[config.mk]
export PLATFORM = asap7
export DESIGN_NAME = pipe_skid_reg
export DESIGN_NICKNAME = d
export VERILOG_FILES = /design/src/rtl/pipe_skid_reg_pkg.sv /design/src/rtl/pipe_skid_reg.sv
export SDC_FILE = /design/constraint.sdc
export NUM_CORES = 1
export LEC_CHECK = 0
export CAP_MARGIN = 20
export CORE_ASPECT_RATIO = 1.1
export CORE_MARGIN = 2
export CORE_UTILIZATION = 40
export CORNER = TC
export CTS_BUF_LIST = BUFx8_ASAP7_75t_R
export DETAILED_ROUTE_END_ITERATION = 6
export DONT_BUFFER_PORTS = 1
export GPL_TIMING_DRIVEN = 0
export MAX_ROUTING_LAYER = M5
export SKIP_CTS_REPAIR_TIMING = 1
export SKIP_LAST_GASP = 1
export SYNTH_ARGS = -nofsm -noshare
export SYNTH_HDL_FRONTEND = slang
export SYNTH_SLANG_ARGS = --single-unit
[constraint.sdc]
# times in ps, capacitances in fF
create_clock -name clk -period 420 [get_ports clk]
set_input_delay 42 -clock clk [delete_from_list [all_inputs] [get_ports clk]]
set_output_delay 42 -clock clk [all_outputs]
set_load 10 [all_outputs]
[src/rtl/pipe_skid_reg_pkg.sv]
// Shared pipeline-register definitions.
//
// Holds the occupancy-state encoding used by every skid-buffered pipeline
// register (IF/ID, ID/EX, EX/MEM). The numeric value of each state is the
// number of entries the stage holds, so occupancy is a direct decode.
package pipe_skid_reg_pkg;

    typedef enum logic [1:0] {
        ST_EMPTY = 2'd0,   // no entry held
        ST_FULL  = 2'd1,   // main entry only
        ST_SKID  = 2'd2    // main and skid entries
    } skid_state_t;

    // Number of entries held in a given state.
    function automatic logic [1:0] state_count(input skid_state_t s);
        return 2'(s);
    endfunction

endpackage

[src/rtl/pipe_skid_reg.sv]
// Two-entry skid-buffered pipeline register with hold, flush and a
// saturating count of upstream-blocked cycles.
//
// Ports
//   clk        rising-edge clock
//   rst_n      asynchronous active-low reset
//   in_valid   upstream offers in_data
//   in_data    upstream payload (DATA_W)
//   in_ready   stage accepts in_data this cycle
//   out_valid  out_data is valid
//   out_data   downstream payload (DATA_W), always the main entry
//   out_ready  downstream accepts out_data
//   hold       hazard stall: freezes state and payloads, blocks both sides
//   flush      squash: empties the stage and loads FLUSH_VAL, beats hold
//   occupancy  number of held entries (0..2)
//   stall_cnt  saturating count of cycles with in_valid=1 and in_ready=0
//
// in_ready depends only on registered state, hold and flush, so there is
// no combinational path from out_ready back to upstream.
module pipe_skid_reg
    import pipe_skid_reg_pkg::*;
#(
    parameter int                 DATA_W    = 64,
    parameter logic [DATA_W-1:0]  FLUSH_VAL = '0,
    parameter int                 CNT_W     = 16
) (
    input  logic              clk,
    input  logic              rst_n,
    input  logic              in_valid,
    input  logic [DATA_W-1:0] in_data,
    output logic              in_ready,
    output logic              out_valid,
    output logic [DATA_W-1:0] out_data,
    input  logic              out_ready,
    input  logic              hold,
    input  logic              flush,
    output logic [1:0]        occupancy,
    output logic [CNT_W-1:0]  stall_cnt
);

    skid_state_t       state, state_next;
    logic [DATA_W-1:0] main_q, main_next;
    logic [DATA_W-1:0] skid_q, skid_next;
    logic [CNT_W-1:0]  stall_cnt_q;
    logic              in_fire, out_fire;

    assign in_ready  = (state != ST_SKID) && !hold && !flush;
    assign out_valid = (state != ST_EMPTY) && !hold;
    assign out_data  = main_q;
    assign occupancy = state_count(state);
    assign stall_cnt = stall_cnt_q;

    // hold forces both ready and valid low, so neither fire can happen
    // while stalled and the case below naturally leaves everything as-is.
    assign in_fire  = in_valid && in_ready;
    assign out_fire = out_valid && out_ready;

    always_ff @(posedge clk or negedge rst_n) begin
        if (!rst_n) begin
            state  <= ST_EMPTY;
            main_q <= FLUSH_VAL;
            skid_q <= FLUSH_VAL;
        end else begin
            state  <= state_next;
            main_q <= main_next;
            skid_q <= skid_next;
        end
    end

    always_comb begin
        state_next = state;
        main_next  = main_q;
        skid_next  = skid_q;
        if (flush) begin
            state_next = ST_EMPTY;
            main_next  = FLUSH_VAL;
            skid_next  = FLUSH_VAL;
        end else begin
            case (state)
                ST_EMPTY: begin
                    if (in_fire) begin
                        state_next = ST_FULL;
                        main_next  = in_data;
                    end
                end
                ST_FULL: begin
                    if (in_fire && out_fire) begin
                        main_next = in_data;
                    end else if (out_fire) begin
                        // main keeps the delivered value; it is simply no longer valid
                        state_next = ST_EMPTY;
                    end else if (in_fire) begin
                        state_next = ST_SKID;
                        skid_next  = in_data;
                    end
                end
                ST_SKID: begin
                    if (out_fire) begin
                        state_next = ST_FULL;
                        main_next  = skid_q;
                    end
                end
                default: begin
                    state_next = ST_EMPTY;
                end
            endcase
        end
    end

    // Counts every cycle upstream is blocked, including hold and flush cycles.
    always_ff @(posedge clk or negedge rst_n) begin
        if (!rst_n) begin
            stall_cnt_q <= '0;
        end else if (in_valid && !in_ready && (stall_cnt_q != {CNT_W{1'b1}})) begin
            stall_cnt_q <= stall_cnt_q + CNT_W'(1);
        end
    end

endmodule

# ---- Word-level counts from Yosys, hierarchy flattened
# Index checks and enable logic that the tools add are counted.
dict set report totals {
  input_bits 70
  out_inout_bits 84
  reg_bits 146
}
dict set report op_classes {
  mux 16
  n_addsub 1
  n_reduce_logical 19
  n_eq_ne 11
}
# cell count
set ops {}
lappend ops {{64-bit 2-to-1 mux} 8}
lappend ops {{64-bit one-hot mux with 3 select lines} 1}
lappend ops {{16-bit by 1-bit adder with 16-bit output, second input constant} 1}
lappend ops {{16-bit != test, second input constant} 1}
lappend ops {{2-bit 2-to-1 mux} 6}
lappend ops {{3-bit != test, second input constant} 4}
lappend ops {{4-bit AND reduction} 3}
lappend ops {{1-bit logical AND} 8}
lappend ops {{2-bit != test, second input constant} 3}
lappend ops {{2-bit one-hot mux with 3 select lines} 1}
lappend ops {{2-bit nonzero test} 3}
lappend ops {{4-bit != test, second input constant} 1}
lappend ops {{4-bit nonzero test} 1}
lappend ops {{1-bit zero test} 3}
lappend ops {{2-bit by 1-bit == test with 1-bit output, second input constant} 1}
lappend ops {{2-bit == test, second input constant} 1}
lappend ops {{2-bit zero test} 1}

# ---- Logic depth before layout (Yosys ltp)
# Gate-level depths: netlist of run 1.
dict set report logic_depth {
  word_depth 9
  ltp_mapped 8
  mapped_depth_nobuf 5
}

# ---- Least setup slack after synthesis of run 1
# OpenSTA, ideal clock, no wires.
dict set report synth_timing {
  path_type {register -> register}
  startpoint {register state[0], in the netlist occupancy[0]}
  endpoint {register stall_cnt_q[14], in the netlist stall_cnt[14]}
  synth_period_minus_slack_ps 338.4
  stages_incl_launch_ff 7
  required_time_ps 411.2
  arrival_time_ps 329.6
  path_slack_ps 81.6
  path_buffers 1
  path_cell_list {DFFASRHQNx1 INVx1 OA211x2 BUFx3 OR5x1 OR4x1 OA21x2}
}
dict set report synth_via {
  elab_chain_cells 6
}
# element line_no
set synth_lines {}
lappend synth_lines {{start, declared} pipe_skid_reg.sv:41} ;# skid_state_t state, state_next;
lappend synth_lines {{start signal, assigned} pipe_skid_reg.sv:64} ;# state <= state_next;
lappend synth_lines {{2-bit != test} pipe_skid_reg.sv:47} ;# assign in_ready = (state != ST_SKID) && !hold && !flush;
lappend synth_lines {{1-bit logical AND (2 in series)} pipe_skid_reg.sv:47}
lappend synth_lines {{via in_ready} pipe_skid_reg.sv:31} ;# output logic in_ready,
lappend synth_lines {{1-bit zero test} pipe_skid_reg.sv:114} ;# end else if (in_valid && !in_ready && (stall_cnt_q != {CNT_W{1'b1}})) begin
lappend synth_lines {{1-bit logical AND (2 in series)} pipe_skid_reg.sv:114}
lappend synth_lines {{end signal, assigned} pipe_skid_reg.sv:115} ;# stall_cnt_q <= stall_cnt_q + CNT_W'(1);
lappend synth_lines {{end, declared} pipe_skid_reg.sv:44} ;# logic [CNT_W-1:0] stall_cnt_q;
# The timed path passes the listed nets, and every way through them passes these cells.
# A chain may end at the register's enable or synchronous reset.

# ---- Worst setup path after layout of run 1
dict set report layout_timing {
  startpoint {register state[0], in the netlist occupancy[0]}
  endpoint {register stall_cnt_q[2], in the netlist stall_cnt[2]}
}
# The elaborated chain is that of the path after synthesis.

==> summary.txt, run 1 <==
total core area: 260 sq um
vias per cell: 6.62
CP Buf/Inv Count: 3
period utilisation layout: 86.8%
post-synth cell types: 26
Startpoint Class: register
placed cell areas: 117 sq um
first-pass GRT wire length: 3660 microns
FMAX: 2740 MHz
cell area after layout: 129 sq um
fin. max-slew vios: 0
Setup TNS Final: 0 ps
CTS sink count: 146
synth top area cells: DFFASRHQNx1, OA21x2, AOI221x1
commonest non-fill, non-tap cell in the layout: INVx1
Seq/Total Area, Yosys: 51.7%
minimum clock period: 365 ps
router iterations before antenna repair: 3
FF+latch area: 55.3 sq um
most used cell, CP: BUFx3
Worst Path Class, Setup: reg -> reg
CTS Buf Count: 17
Remaining DRCs: 0
Avg Cell Area, Syn: 0.152 sq um
maximum vdd ir drop: 0.00357 V
Power Density: 8130 nW/um^2
Overflow after GRT: 0
RSZ-0062 raised after global routing: no
port bufs: 0
Layout Nets: 1036
Inst Count DP: 972
fillers: 1408
Crit. End Element: register
MaxCap Viol Count: 0
crit-path max FO: 9
TritonCTS clock tree: done
WL/cell: 2.25 microns
crit-path cells: INVx1 -> OA211x2 -> BUFx3 -> OR2x2 -> BUFx3 -> OR3x1 -> OA21x2
Ys Warns: 1
Top-Level Pins: 154
area grow syn2layout: 20.1%
status: finished, final reports clean
Rows: 62
Final Setup Violations: 0
number of synthesized register bits: 146
Critical-path top delay cell: DFFASRHQNx1
DRT antenna net count: 0
initial core utilization: 41.2%
largest net degree at the start of global routing: 147
Lkg Pwr: 0.0827 uW
family with the most delay on the worst path: buffers and inverters
Crit path largest cell delay: 80 ps
Hold Fails Final Rpt: 0
Required @ worst endpoint: 467 ps
GRT Total Usage: 9.10%
root buf cell: BUFx8
Design Power: 1050 uW
worst min path class: in -> reg
area of the multi-input gates: 41.5 sq um
most frequent cells in the layout: INVx1, DFFASRHQNx1, TIEHIx1
CP Data Arrival Time: 412 ps
H-tree levels: 4
Worst Tran Pin Value: 210 ps
Mapped Cells: 703
vias: 7301
die width: 19.6 microns
share of cells above drive strength 1: 30.9%
Die Footprint: 415 sq um
Non-Filler Instances: 1103
post-synthesis cell area: 107 sq um
die height: 21.2 microns
Max transition margin: 34.3%
GP Congestion: 0.614
Ant. Diodes: 0
Clock Skew: 4.55 ps
Post-DP HPWL: 1750 microns
routed wire length: 2480 microns
clk slew on worst S/H paths: 18 ps
cell taking the most area after synthesis: DFFASRHQNx1
First DRT Iteration DRCs: 131
Yosys top cell area share: 51.7%
worst-skew pair later-pin latency: 65 ps
vias in the first global route: 6343
Clock Tree Buf Depth: 2
path summary, 6_finish.rpt:
| check | from | to | slack (ps) | depth (start not counted) |
|---|---|---|---|---|
| max in group asynchronous | rst_n | out_data[20] | 268 | 2 |
| max reg2reg | occupancy[0] | stall_cnt[2] | 55 | 7 |
| min reg2reg | out_data[20] | out_data[20] | 57 | 1 |
| min | in_data[25] | out_data[25] | 2 | 3 |
| min in group asynchronous | rst_n | skid_q[63] | 4 | 1 |
| max | occupancy[0] | stall_cnt[2] | 55 | 7 |
kinds of logic (layout without fill, tap and decap cells):
kind of cell | count (synthesis) | after routing | share of synthesized area, %
AOI/OAI and AO/OA | 243 | 243 | 28.5
xor gates and xnor gates | 7 | 7 | 1.05
buffers and inverters | 200 | 331 | 9.61
DFF | 146 | 146 | 51.7
other | 1 | 146 | 0.0408
and+or+nand+nor | 106 | 106 | 9.15
Yosys cell counts, drive strengths merged:
cell and number:
OA211 35, DFFASRHQN 146, OR3 7, OR2 5, AND3 2, AOI221 32
AND4 1, OR5 5, AND2 3, NAND2 68, TIEHI 1, AOI21 36
NOR3 3, OR4 4, XNOR2 7, OA21 72, NOR2 8, AO22 32
INV 150, AO21 1, OAI21 35, BUF 50
per-layer routing:
metal,global-route usage [%],routed length (microns)
M2,15.2,959
M3,12.8,1170
M4,3.37,210
M5,3.25,138
M6,-,0
M7,-,0
registers in the layout (all words and copies together) (netlist names):
register	flops
occupancy	2
out_data	64
stall_cnt	16
skid_q	64
where the power goes:
| part | internal, uW | total, uW | switching, uW |
|---|---|---|---|
| sequential | 349 | 394 | 44.5 |
| clock | 158 | 322 | 163 |
| combinational | 79.6 | 330 | 250 |
final cells by class:
class | count | share of cell area [%]
tie cells | 146 | 4.96
multi-input cells | 356 | 32.2
plain buffers | 50 | 2.89
inverters | 150 | 5.11
repair buffers | 99 | 5.69
clock buffers | 18 | 2.45
flip-flops and latches | 146 | 43.0
well taps | 124 | 2.81
clock inverters | 14 | 0.850
worst reg2reg max path: cells and delay by family, from the launching register on:
| kind | cells | stage delay (ps) |
|---|---|---|
| simple gates | 2 | 59 |
| compound gates | 2 | 75 |
| buf+inv | 3 | 135 |
| flops | 1 | 80 |
per-stage QoR:
step | setup slack, ps | hold WS (ps) | utilization (%)
5_1_grt | 46.0 | -0.212 | 49.4
2_1_floorplan | 81.6 | 20.8 | -
6_report | 55.4 | 2.33 | 49.4
4_1_cts | 53.1 | -43.8 | 46.6
3_3_place_gp | 57.7 | 28.3 | 45.0
3_5_place_dp | 56.6 | 28.1 | 45.0
Note: power is estimated with default switching activity, not from simulation.
==> run 2, diff against run 1 <==
--- a/config.mk
+++ b/config.mk
@@ -13,7 +13,7 @@
 export CTS_BUF_LIST = BUFx8_ASAP7_75t_R
 export DETAILED_ROUTE_END_ITERATION = 6
 export DONT_BUFFER_PORTS = 1
-export GPL_TIMING_DRIVEN = 0
+export GPL_TIMING_DRIVEN = 1
 export MAX_ROUTING_LAYER = M5
 export SKIP_CTS_REPAIR_TIMING = 1
 export SKIP_LAST_GASP = 1
==> run 2 against run 1 <==
Critical path depth is 1 lower. Setup slack better by 25 ps. Sequential cell count did not move. Non-clock buffer count decreased by 60. Sequential power hardly changed. First-iteration DRC count up 15%. Clock skew fell by 0.33 ps. Die area did not move. Design area fell by 2.7%. Power increased by 0.80%. Maximum frequency rose by 7.3%. Critical path type unchanged. Highest routed layer unchanged.
==> summary.txt, run 2 (same netlist as run 1, synthesis figures left out) <==
router iterations before antenna repair: 3
commonest non-fill, non-tap cell in the layout: INVx1
Hold Fails Final Rpt: 0
area grow syn2layout: 16.9%
largest net degree at the start of global routing: 147
fin. max-slew vios: 0
family with the most delay on the worst path: compound AO/OA/AOI/OAI gates
die height: 21.2 microns
share of cells above drive strength 1: 26.4%
Clock Tree Buf Depth: 2
period utilisation layout: 80.9%
Crit. End Element: register
Top-Level Pins: 154
CP Data Arrival Time: 383 ps
port bufs: 0
Rows: 62
fillers: 1340
maximum vdd ir drop: 0.00346 V
Post-DP HPWL: 1520 microns
Crit path largest cell delay: 71 ps
most used cell, CP: NAND2x1
WL/cell: 2.21 microns
CTS Buf Count: 17
cell area after layout: 125 sq um
total core area: 260 sq um
initial core utilization: 41.2%
placed cell areas: 115 sq um
GRT Total Usage: 8.32%
Overflow after GRT: 0
routed wire length: 2300 microns
CP Buf/Inv Count: 1
RSZ-0062 raised after global routing: no
Critical-path top delay cell: OA211x2
MaxCap Viol Count: 0
area of the multi-input gates: 41.5 sq um
crit path setup slack, layout: 80.3 ps
Ant. Diodes: 0
First DRT Iteration DRCs: 151
vias: 7082
Power Density: 8420 nW/um^2
DRT antenna net count: 0
Required @ worst endpoint: 464 ps
worst-skew pair later-pin latency: 63 ps
minimum clock period: 340 ps
Setup TNS Final: 0 ps
most frequent cells in the layout: INVx1, DFFASRHQNx1, TIEHIx1
clk slew on worst S/H paths: 16 ps
Startpoint Class: register
GP Congestion: 0.610
TritonCTS clock tree: done
root buf cell: BUFx8
Non-Filler Instances: 1042
status: finished, final reports clean
CTS sink count: 146
Worst Tran Pin Value: 292 ps
H-tree levels: 4
die width: 19.6 microns
Worst Path Class, Setup: reg -> reg
FF+latch area: 55.3 sq um
Clock Skew: 4.22 ps
Max transition margin: 8.76%
Final Setup Violations: 0
Lkg Pwr: 0.0786 uW
crit-path max FO: 43
FMAX: 2940 MHz
crit-path cells: NAND2x1 -> OR3x1 -> OA211x2 -> BUFx6f -> NAND2x1 -> OA21x2
worst min path class: in -> reg
vias in the first global route: 6020
Setup WS pre-CTS: 89.5 ps
Die Footprint: 415 sq um
vias per cell: 6.80
Inst Count DP: 935
Remaining DRCs: 0
Layout Nets: 976
first-pass GRT wire length: 3390 microns
==> run 2: per-stage QoR <==
step	util, %	hold WS [ps]	total power (uW)
finish	48.1	3.74	1050
global route	48.1	0.0568	1090
CTS	45.9	-43.9	1040
detailed placement	44.2	28.1	702
global placement	44.2	27.6	701
floorplan	-	20.8	683
==> run 2: final timing paths <==
check / startpoint / to / slack [ps] / cells after the start
setup reg to reg: occupancy[1] / out_data[43] / 80 / 6
hold / removal: in_data[18] / out_data[18] / 4 / 3
min in group asynchronous: rst_n / skid_q[53] / 6 / 2
setup / recovery: occupancy[1] / out_data[43] / 80 / 6
max in group asynchronous: rst_n / out_data[8] / 318 / 2
hold reg to reg: out_data[63] / out_data[63] / 57 / 1
==> run 2: final cells by class <==
type                       instances  share of cell area [%]
clock inverter                     9                   0.536
sequential                       146                    44.2
tap                              124                    2.89
multi-input combinational        356                    33.1
timing repair buffer              89                    5.83
tie                              146                    5.10
inverter                         150                    5.25
clock buffer                      22                    3.07
==> run 2: where the power goes <==
group / leakage (uW) / internal [uW] / switching (uW) / total [uW]
Combinational: 0.0492 / 76.6 / 245 / 321
Sequential: 0.0234 / 350 / 44.5 / 394
Clock: 0.00597 / 184 / 153 / 338
Total: 0.0786 / 611 / 443 / 1050
==> run 2: per-layer routing <==
layer  vias up  routed length (microns)  global-route usage (%)
M7           -                        0                       -
M6           0                        0                       -
M5           0                      121                    2.95
M4         114                      222                    3.62
M3         371                     1060                    11.4
M2        4008                      900                    13.7
M1        2589                        -                       -
==> run 2: tightest hold or removal path, stage by stage <==
cell and delay (ps):
BUFx2 17, AOI221x1 13, AOI21x1 9
==> run 3, diff against run 2 <==
==> constraint.sdc (replaced) <==
# times in ps, capacitances in fF
create_clock -name clk -period 320 [get_ports clk]
set_input_delay 32 -clock clk [delete_from_list [all_inputs] [get_ports clk]]
set_output_delay 32 -clock clk [all_outputs]
set_load 10 [all_outputs]
==> run 3 against run 2 <==
The flow now finishes with violations (hold timing). Sequential cell count stayed put. Global-route usage up 0.33 points. Sequential power up 30%. Via count grew 6.8%. Core utilization rose by 2.9 points. Setup slack got worse by 71 ps. Design area increased by 6.1%. Clock power rose by 30%. Wire length increased by 4.2%. Critical path depth grew 1. Clock skew grew 2.1 ps. Critical path type unchanged.
==> summary.txt, run 3 (same netlist as run 1, synthesis figures left out) <==
Reg power frac: 36.5%
status: complete, but fails checks
Net Sw Power: 597 uW
largest net degree at the start of global routing: 147
first-pass GRT wire length: 3490 microns
Remaining DRCs: 0
WL/cell: 2.09 microns
period utilisation layout: 97.0%
port bufs: 0
root buf cell: BUFx8
total core area: 260 sq um
Clock Tree Buf Depth: 2
maximum vdd ir drop: 0.00433 V
CP Data Arrival Time: 357 ps
family with the most delay on the worst path: compound AO/OA/AOI/OAI gates
Hold Fails Final Rpt: 9
die width: 19.6 microns
internal power: 811 uW
die height: 21.2 microns
DRT antenna net count: 0
Worst Path Class, Setup: reg -> reg
Post-DP HPWL: 1560 microns
placed cell areas: 116 sq um
initial core utilization: 41.2%
router iterations before antenna repair: 3
cell area after layout: 133 sq um
worst-skew pair later-pin latency: 66 ps
Layout Nets: 1078
crit-path cells: NAND2x1 -> OA21x2 -> OA211x2 -> BUFx10 -> AOI221x1 -> AOI21x1 -> BUFx2
failing checks: hold timing
crit-path max FO: 46
Rows: 62
commonest non-fill, non-tap cell in the layout: BUFx2
Lkg Pwr: 0.0899 uW
First DRT Iteration DRCs: 127
routed wire length: 2400 microns
Final Setup Violations: 0
Worst Tran Pin Value: 316 ps
MaxCap Viol Count: 0
Finished Core Util: 51.0%
fin. max-slew vios: 0
CP Depth: 7
most frequent cells in the layout: BUFx2, INVx1, DFFASRHQNx1, TIEHIx1, OA21x2
worst min path class: in -> async
share of cells above drive strength 1: 33.8%
FMAX: 3220 MHz
Clock Skew: 6.31 ps
Crit path largest cell delay: 74 ps
vias in the first global route: 5963
CTS Buf Count: 17
Setup TNS Final: 0 ps
worst hold margin: -8.11 ps
Power Density: 10600 nW/um^2
vias: 7563
Max transition margin: 1.37%
fillers: 1345
area grow syn2layout: 24.0%
vias per cell: 6.61
power share of the combinational group: 32.4%
GRT Total Usage: 8.64%
H-tree levels: 4
CP Buf/Inv Count: 2
CTS sink count: 146
minimum clock period: 311 ps
Critical-path top delay cell: DFFASRHQNx1
Startpoint Class: register
Overflow after GRT: 0
Top-Level Pins: 154
GP Congestion: 0.588
RSZ-0062 raised after global routing: no
switching share of power: 42.4%
clock share of power: 31.1%
TritonCTS clock tree: done
Die Footprint: 415 sq um
clk slew on worst S/H paths: 16 ps
Crit. End Element: register
r2r worst-path depth: 7
Ant. Diodes: 0
Required @ worst endpoint: 367 ps
run 3: cell types whose count changed in the layout (fill, tap and decap cells not counted), sizes merged:
cell,delta
INV,+2
BUF,+101
run 3: metal layers:
metal | wire, microns | share of wire (%) | GRT usage, %
M7 | 0 | 0 | -
M6 | 0 | 0 | -
M5 | 106 | 4.4 | 2.91
M4 | 212 | 8.8 | 3.89
M3 | 1130 | 47 | 11.6
M2 | 951 | 40 | 14.6
run 3: path summary, 6_finish.rpt:
path	start	end	slack (ps)
hold reg to reg	out_data[22]	out_data[22]	58
setup / recovery	occupancy[1]	out_data[30]	9
hold / removal	rst_n	skid_q[49]	-8
max in group asynchronous	rst_n	skid_q[22]	223
min in group clk	hold	occupancy[0]	4
setup reg to reg	occupancy[1]	out_data[30]	9
run 3: power by group through the flow:
stage / Clock (uW) / Sequential (uW) / Combinational (uW)
4_1_cts: 448 / 513 / 413
5_1_grt: 462 / 518 / 475
3_5_place_dp: 0 / 522 / 413
3_3_place_gp: 0 / 522 / 411
2_1_floorplan: 0 / 518 / 378
6_report: 439 / 514 / 456
run 3: layout make-up:
cell class	count	area, sq um	share of cell area, %
flip-flops and latches	146	55.3	41.7
multi-input cells	356	41.5	31.2
repair buffers	191	15.0	11.3
inverters	150	6.59	4.96
tie cells	146	6.39	4.81
clock buffers	21	3.67	2.77
well taps	124	3.62	2.72
clock inverters	11	0.744	0.560
run 3: stage by stage:
stage	setup WS, ps	std cells	total power, uW
after floorplan	3.54	848	896
after global placement	35.1	948	934
after detailed placement	29.1	948	935
after CTS	31.3	980	1370
after global routing	2.20	1145	1450
final	9.47	1145	1410
